File: src/rtl/cdc_pkg.sv
// cdc_pkg: shared state encoding, defaults and round-robin helper for the
// source-side 4-phase CDC channel and its synchronizers.
package cdc_pkg;

  typedef enum logic [1:0] {
    IDLE     = 2'd0,
    REQ_HIGH = 2'd1,
    REQ_LOW  = 2'd2
  } cdc_state_e;

  localparam int DEFAULT_SYNC_STAGES = 2;

  // Widest requester set the helper handles, and the index width that covers it.
  localparam int MAX_REQ = 16;
  localparam int GRANT_W = 4;
  localparam int IDX_W   = GRANT_W + 1;

  // Round-robin scan: returns {found, index} of the first set bit of valid,
  // looking at ptr+1, ptr+2, ... and wrapping at num_req. Bits of valid at or
  // above num_req must be zero.
  function automatic logic [GRANT_W:0] rr_next_grant(
    input logic [MAX_REQ-1:0] valid,
    input logic [GRANT_W-1:0] ptr,
    input logic [IDX_W-1:0]   num_req
  );
    logic [IDX_W-1:0]   idx;
    logic               found;
    logic [GRANT_W-1:0] grant;
    found = 1'b0;
    grant = '0;
    idx   = '0;
    for (int k = 1; k <= MAX_REQ; k++) begin
      idx = {1'b0, ptr} + IDX_W'(k);
      if (idx >= num_req) begin
        idx = idx - num_req;
      end
      if (!found && (IDX_W'(k) <= num_req) && valid[idx[GRANT_W-1:0]]) begin
        found = 1'b1;
        grant = idx[GRANT_W-1:0];
      end
    end
    return {found, grant};
  endfunction

endpackage

File: src/rtl/sync_ff_chain.sv
// sync_ff_chain: single-bit multi-flop synchronizer with async active-low
// reset. Used for the returning ack here and for req on the receiving side.
module sync_ff_chain
  import cdc_pkg::*;
#(
  parameter int STAGES = DEFAULT_SYNC_STAGES
) (
  input  logic clk,
  input  logic rst_n,
  input  logic d,
  output logic q
);

  logic [STAGES-1:0] chain;

  // Shift the asynchronous input through the flop chain; the last flop is the synchronized copy
  always_ff @(posedge clk or negedge rst_n) begin
    if (!rst_n) begin
      chain <= '0;
    end else begin
      chain <= {chain[STAGES-2:0], d};
    end
  end

  assign q = chain[STAGES-1];

endmodule

File: src/rtl/cdc_channel_arbiter.sv
// cdc_channel_arbiter: shares one 4-phase req/ack crossing among NUM_REQ
// local requesters. A round-robin winner is accepted in IDLE, its word and
// index are registered onto the channel, and the handshake completes against
// the synchronized ack before the next winner can be taken.
module cdc_channel_arbiter
  import cdc_pkg::*;
#(
  parameter int DATA_WIDTH  = 8,
  parameter int NUM_REQ     = 4,
  parameter int ID_WIDTH    = $clog2(NUM_REQ),
  parameter int SYNC_STAGES = DEFAULT_SYNC_STAGES
) (
  input  logic                          i_clk,
  input  logic                          i_rst,
  input  logic [NUM_REQ-1:0]            i_valid,
  input  logic [NUM_REQ*DATA_WIDTH-1:0] i_data,
  output logic [NUM_REQ-1:0]            o_ready,
  output logic                          o_cdc_req,
  output logic [DATA_WIDTH-1:0]         o_cdc_data,
  output logic [ID_WIDTH-1:0]           o_cdc_id,
  input  logic                          i_cdc_ack,
  output logic                          o_busy
);

  cdc_state_e            state;
  logic [GRANT_W-1:0]    ptr;
  logic                  ack_s;
  logic [GRANT_W:0]      rr_result;
  logic                  grant_found;
  logic                  grant_en;
  logic [GRANT_W-1:0]    grant_idx;
  logic [DATA_WIDTH-1:0] grant_word;

  sync_ff_chain #(
    .STAGES(SYNC_STAGES)
  ) u_ack_sync (
    .clk  (i_clk),
    .rst_n(i_rst),
    .d    (i_cdc_ack),
    .q    (ack_s)
  );

  // Choose the next requester after the last winner; only accept in IDLE once the ack has settled low
  always_comb begin
    rr_result   = rr_next_grant(MAX_REQ'(i_valid), ptr, IDX_W'(NUM_REQ));
    grant_found = rr_result[GRANT_W];
    grant_idx   = rr_result[GRANT_W-1:0];
    grant_en    = (state == IDLE) && !ack_s && grant_found;
  end

  // Steer the winner's word toward the channel register and raise its one-hot ready strobe
  always_comb begin
    grant_word = '0;
    o_ready    = '0;
    for (int k = 0; k < NUM_REQ; k++) begin
      if (grant_idx == GRANT_W'(k)) begin
        grant_word = i_data[k*DATA_WIDTH +: DATA_WIDTH];
        o_ready[k] = grant_en;
      end
    end
  end

  // Handshake FSM with registered req/data/id/busy and the round-robin pointer
  always_ff @(posedge i_clk or negedge i_rst) begin
    if (!i_rst) begin
      state      <= IDLE;
      ptr        <= GRANT_W'(NUM_REQ - 1);
      o_cdc_req  <= 1'b0;
      o_cdc_data <= '0;
      o_cdc_id   <= '0;
      o_busy     <= 1'b0;
    end else begin
      case (state)
        IDLE: begin
          if (grant_en) begin
            o_cdc_data <= grant_word;
            o_cdc_id   <= grant_idx[ID_WIDTH-1:0];
            o_cdc_req  <= 1'b1;
            ptr        <= grant_idx;
            o_busy     <= 1'b1;
            state      <= REQ_HIGH;
          end
        end
        REQ_HIGH: begin
          if (ack_s) begin
            o_cdc_req <= 1'b0;
            state     <= REQ_LOW;
          end
        end
        REQ_LOW: begin
          if (!ack_s) begin
            o_busy <= 1'b0;
            state  <= IDLE;
          end
        end
        default: begin
          o_cdc_req <= 1'b0;
          o_busy    <= 1'b0;
          state     <= IDLE;
        end
      endcase
    end
  end

  // At most one requester is ever accepted per cycle
  a_ready_onehot : assert property (@(posedge i_clk) disable iff (!i_rst)
    $onehot0(o_ready));

  // No accept strobe while a transfer is in flight
  a_ready_idle_only : assert property (@(posedge i_clk) disable iff (!i_rst)
    (state != IDLE) |-> (o_ready == '0));

  // Request is only asserted during the request-high phase
  a_req_phase : assert property (@(posedge i_clk) disable iff (!i_rst)
    o_cdc_req |-> (state == REQ_HIGH));

endmodule
File: config.mk
export PLATFORM = asap7
export DESIGN_NAME = cdc_channel_arbiter
export DESIGN_NICKNAME = d
export VERILOG_FILES = /design/src/rtl/cdc_pkg.sv /design/src/rtl/sync_ff_chain.sv /design/src/rtl/cdc_channel_arbiter.sv
export SDC_FILE = /design/constraint.sdc
export NUM_CORES = 1
export LEC_CHECK = 0
export ABC_AREA = 1
export BUFFER_PORTS_ARGS = -buffer_cell BUFx2_ASAP7_75t_R
export CAP_MARGIN = 15
export CORE_MARGIN = 2.5
export CORE_UTILIZATION = 36
export CORNER = BC
export CTS_BUF_LIST = BUFx4_ASAP7_75t_R
export DETAILED_ROUTE_END_ITERATION = 10
export PLACE_DENSITY = 0.64
export SETUP_SLACK_MARGIN = 40.0
export SYNTH_ARGS = -nofsm -noshare
export SYNTH_HDL_FRONTEND = slang
export SYNTH_SLANG_ARGS = --single-unit
export TNS_END_PERCENT = 10
File: constraint.sdc
# times in ps, capacitances in fF
create_clock -name i_clk -period 320 [get_ports i_clk]
set_input_delay 32 -clock i_clk [delete_from_list [all_inputs] [get_ports i_clk]]
set_output_delay 32 -clock i_clk [all_outputs]
set_load 1 [all_outputs]
==> metrics.txt, run 1 <==
CP max stage delay 43 ps; CTS tree done; drt first pass iters 4; WP buf/inv 4; most area-consuming cells after synthesis DFFASRHQNx1 27%, NOR2x1 14%, AOI21x1 9.3%, NAND2x1 9.1%, INVx1 7.5%; most frequent cells in the layout 56 x BUFx2, 42 x INVx1, 39 x NOR2x1; global-route wire length before repair 972 um; Slowest-stage cell, CP DFFASRHQNx1; #FFs+latches synth 18; detailed placement HPWL between 400 and 500 um; Worst Tran Pin Value 62.67 ps; CP startpoint kind register; clock slew seen by the registers of the worst setup and hold paths 16 ps; share of cells above drive strength 1 0.3546; Max Clock Skew 0.8117 ps; Core Box Area 66.92 sq um; hold path startpoint i_cdc_ack; sequential cell area fraction in the yosys report 0.2716; Setup CP Type register to primary output; Largest delay share family, worst path buffers and inverters; HP Class input port to register; Global Route Usage Sum 0.04222; clock latency at the later pin of the worst-skew pair 38 ps; IO Port Bufs 54; DP Cell Count ~340; die area 178.3 sq um; Top-Level Pins between 50 and 60; final setup vio count 0; commonest non-fill, non-tap cell in the layout BUFx2; Max Slew Vio Count 0; initial DRC count 26; H-tree depth 1; CP Launch Point ptr[0]$_DFFE_PN1P_; GRT Residual Overflow 0; Area Growth Syn to Fin 36.91%; # diodes 0; Post-DP Area 31.26 sq um; clock sink count 18; worst path cell trace BUFx6f -> XOR2x2 -> INVx3 -> NAND2x1 -> NAND2x1 -> OAI21x1 -> NOR2x1 -> BUFx3 -> OAI21x1 -> NOR2x1 -> BUFx2; via count around 2000; RR Startpoint ptr[0]$_DFFE_PN1P_; status completed; crit path DAT 251 ps; # fillers 399; Critical Path End Type primary output; cts bufs inserted 3; root buf cell BUFx4; Post-Syn Area 25.12 sq um; vias per cell 5.282; M2 WL between 200 and 250 um; nets@finish ~350; share of the synthesized area in the top cell type 0.2716; Post-Route WL about 610 um; setup TNS 0 ps; CTS Buffer Depth 2; post-route minimum period 283.4 ps; chip width about 13 um; synth warn 1; vias in the first global route 1971; CP required between 200 and 300 ps; M4 routed WL 85 um; post-route insts no fill 373; Unique masters post-synth 22; Mapped Cells roughly 210; gpl congestion 0.5475; fmax around 3.5 GHz; FP Rows 30; M3 WL approximately 270 um; period utilization 0.8857; Final Hold Violating Endpoints 0; crit path max fanout 7; final instance area 34.39 sq um; Die Height 13.35 um; Max-slew headroom 0.8042; largest net degree at the start of global routing 19; drt drc 0; Antenna Violating Nets Remaining 0; max cap viols 0; Routed WL per cell 1.643 um; initial core utilization 0.3754; RSZ-0062 raised after global routing yes; syn avg cell area 0.1179 sq um; cell taking the most area after synthesis DFFASRHQNx1
-- flip-flops by register name (all words and copies together), names as in the netlist --
signal,cells
state,2
u_ack_sync.chain,2
o_busy,1
ptr,2
o_cdc_id,2
o_cdc_req,1
o_cdc_data,8
-- cell usage after synthesis --
cell type	count
AND2x2	2
AND3x1	5
AO21x1	6
AO221x1	1
AOI21x1	20
BUFx12f	1
BUFx2	2
BUFx6f	1
DFFASRHQNx1	18
INVx1	43
INVx2	2
INVx5	1
NAND2x1	26
NAND2x2	6
NAND3x1	8
NOR2x1	41
NOR2x2	4
NOR3x1	11
OA21x2	4
OAI21x1	9
TIEHIx1	1
XOR2x2	1
-- worst paths after layout --
path / cells past startpoint / to / slack [ps]
worst max register to register: 15 / o_cdc_data[4]$_DFFE_PN0P_ / 67
worst max-delay path: 11 / o_ready[0] / 37
worst min-delay path: 2 / u_ack_sync.chain[0]$_DFF_PN0_ / 3
max in group asynchronous: 2 / ptr[0]$_DFFE_PN1P_ / 277
min in group asynchronous: 2 / o_cdc_data[4]$_DFFE_PN0P_ / 11
worst min register to register: 1 / u_ack_sync.chain[1]$_DFF_PN0_ / 32
-- through the flow --
stage	worst slack (ps)	utilization	hold WS [ps]
6_report	36.58	0.5139	3.168
5_1_grt	27.23	0.5139	1.715
4_1_cts	36.85	0.5126	2.606
3_5_place_dp	28.64	0.4671	31.74
3_3_place_gp	30.08	0.4671	31.24
2_1_floorplan	72.79	-	6.208
-- routing by layer --
| layer | share of wire | global-route usage |
|---|---|---|
| M2 | 0.37 | 0.08427 |
| M7 | 0 | 0 |
| M6 | 0 | 0 |
| M4 | 0.14 | 0.03085 |
| M3 | 0.44 | 0.07732 |
| M5 | 0.046 | 0.01493 |
-- cells by family after synthesis --
kind of cell,synth area share
compound gates,0.1776
buf+inv,0.1056
xor+xnor,0.006384
flops,0.2716
other cells,0.001741
simple gates,0.4370
-- worst reg2reg max path, stage delays in order, from the launching register on --
cell and delay [ps]:
DFFASRHQNx1 43, BUFx6f 19, BUFx12f 17, NAND2x2 10, OAI21x1 13, NOR2x2 15
INVx2 9, BUFx3 15, NOR2x2 11, NAND2x2 8, NAND2x2 11, OAI21x1 13
BUFx3 21, NOR2x1 12, NOR3x1 13, AOI21x1 10
-- what timing repair did --
item                                   CTS  global route
pin swaps                               13             3
cloned                                   0             0
setup endpoints to repair               12             4
gates resized for setup                 12             0
hold buffers                             2             0
setup buffers                           23             1
endpoints found under the hold margin    2             0
-- area by class of cell --
type | count | area (sq um) | area share
clock inverter | 1 | 0.05832 | 0.001696
tap | 60 | 1.750 | 0.05087
timing repair buffer | 83 | 6.794 | 0.1975
sequential | 18 | 6.823 | 0.1984
multi-input combinational | 144 | 15.73 | 0.4574
tie | 18 | 0.7873 | 0.02289
inverter | 46 | 2.143 | 0.06231
clock buffer | 3 | 0.3062 | 0.008902
Power of run 1 is not shown: default switching activity piles up to over one toggle a cycle in this logic, so the estimate is an artifact.
==> run 2: changes to the inputs <==
--- a/config.mk
+++ b/config.mk
@@ -6,14 +6,15 @@
 export NUM_CORES = 1
 export LEC_CHECK = 0
 export ABC_AREA = 1
-export BUFFER_PORTS_ARGS = -buffer_cell BUFx2_ASAP7_75t_R
 export CAP_MARGIN = 15
 export CORE_MARGIN = 2.5
 export CORE_UTILIZATION = 36
 export CORNER = BC
 export CTS_BUF_LIST = BUFx4_ASAP7_75t_R
 export DETAILED_ROUTE_END_ITERATION = 10
-export PLACE_DENSITY = 0.64
+export DONT_BUFFER_PORTS = 1
+export GPL_TIMING_DRIVEN = 0
+export PLACE_DENSITY = 0.57
 export SETUP_SLACK_MARGIN = 40.0
 export SYNTH_ARGS = -nofsm -noshare
 export SYNTH_HDL_FRONTEND = slang
==> metrics.txt, run 2 (synthesis gave the netlist of run 1 again) <==
crit path max fanout 10; post-route minimum period ~270 ps; Max Clock Skew 1.763 ps; Core Box Area 66.92 sq um; vias in the first global route 1735; Largest Register o_cdc_data; M4 routed WL 84 um; # diodes 0; H-tree depth 1; final setup vio count 0; busiest layer in global routing M2; vias per cell 5.613; Worst Tran Pin Value 63.13 ps; cts bufs inserted 3; period utilization 0.8469; clock sink count 18; Top-Level Pins 55; IO Port Bufs 0; commonest non-fill, non-tap cell in the layout INVx1; Routed WL per cell between 1.5 and 2 um; max reg flops 8; FF-to-FF setup slack approximately 60 ps; grt M3 use 0.07078; detailed placement HPWL 486.1 um; gpl congestion approximately 0.50; max cap viols 0; root buf cell BUFx4; Global Route Usage Sum 0.03997; Critical Path End Type primary output; setup TNS 0 ps; clock latency at the later pin of the worst-skew pair ~39 ps; GRT M4 Usage 0.03085; Die Height 13.35 um; Setup CP Type register to primary output; chip width between 10 and 15 um; via count around 1800; HP Class input port to register; Post-Route WL 601 um; CP required roughly 290 ps; Final Hold Violating Endpoints 0; crit path DAT 239 ps; RSZ-0062 raised after global routing yes; nets@finish 303; Antenna Violating Nets Remaining 0; Max-slew headroom 0.8027; initial core utilization 0.3754; global-route wire length before repair 890 um; largest net degree at the start of global routing 19; CP startpoint kind register; initial DRC count 11; GR Layer Usage M2 0.07195; FP Rows 30; Max Slew Vio Count 0; Area Growth Syn to Fin 23.62%; CTS Buffer Depth 2; die area 178.3 sq um; most frequent cells in the layout 42 x INVx1, 39 x NOR2x1, 26 x NAND2x1; M3 WL 263 um; drt first pass iters 2; clock slew seen by the registers of the worst setup and hold paths 17 ps; share of cells above drive strength 1 0.2319; drt drc 0; M2 WL 202 um; CTS tree done; status completed; GRT Residual Overflow 0; fmax 3.690 GHz
==> run 2: layout make-up <==
class / count / area [sq um]
buffer: 4 / 0.9331
tie: 18 / 0.7873
tap: 60 / 1.750
timing repair buffer: 29 / 2.391
clock buffer: 3 / 0.3062
multi-input combinational: 144 / 15.83
fill: 367 / 35.87
clock inverter: 1 / 0.05832
sequential: 18 / 6.823
inverter: 46 / 2.172
==> run 2: routing by layer <==
| metal | up-vias | share of wire |
|---|---|---|
| M1 | 735 | - |
| M2 | 948 | 0.34 |
| M3 | 97 | 0.44 |
| M4 | 33 | 0.14 |
| M5 | 0 | 0.085 |
| M6 | 0 | 0 |
| M7 | - | 0 |
==> run 2: final timing paths <==
path	from	endpoint	cells past startpoint
worst max-delay path	ptr[0]$_DFFE_PN1P_	o_ready[1]	11
worst min-delay path	i_cdc_ack	u_ack_sync.chain[0]$_DFF_PN0_	2
worst max register to register	ptr[0]$_DFFE_PN1P_	o_cdc_data[5]$_DFFE_PN0P_	14
worst min register to register	u_ack_sync.chain[0]$_DFF_PN0_	u_ack_sync.chain[1]$_DFF_PN0_	1
max in group asynchronous	i_rst	ptr[1]$_DFFE_PN1P_	2
min in group asynchronous	i_rst	o_cdc_req$_DFFE_PN0P_	2
==> run 2: repair_timing <==
action                                  4_1_cts  5_1_grt
pin swaps                                     1       13
endpoints found under the hold margin        25        4
hold buffers                                  9        1
resized for setup                             9        8
endpoints found under the setup margin        4        5
setup buffers                                 5       14
==> run 2: metrics by stage <==
step                      area, sq um  setup WS (ps)    util  hold WS, ps  std cells
after floorplan                 25.86          72.79       -        6.208        230
after global placement          27.61          50.61  0.4126        12.75        290
after detailed placement        27.61          51.33  0.4126        12.17        290
after CTS                       29.38          39.27  0.4390       0.2320        308
after global routing            31.06          38.56  0.4641        1.724        323
final                           31.06          49.00  0.4641        2.840        323
==> run 2: worst max-delay path: stages, from the launching register on <==
cell         delay (ps)
DFFASRHQNx1          43
BUFx6f               18
BUFx12f              15
NAND2x1               8
NAND2x1              14
NOR2x1               15
NOR2x1               14
NAND2x1              10
AOI21x1              19
NOR2x2               16
NAND2x1              13
NOR2x1               11
Power of run 2 is left out for the same reason.
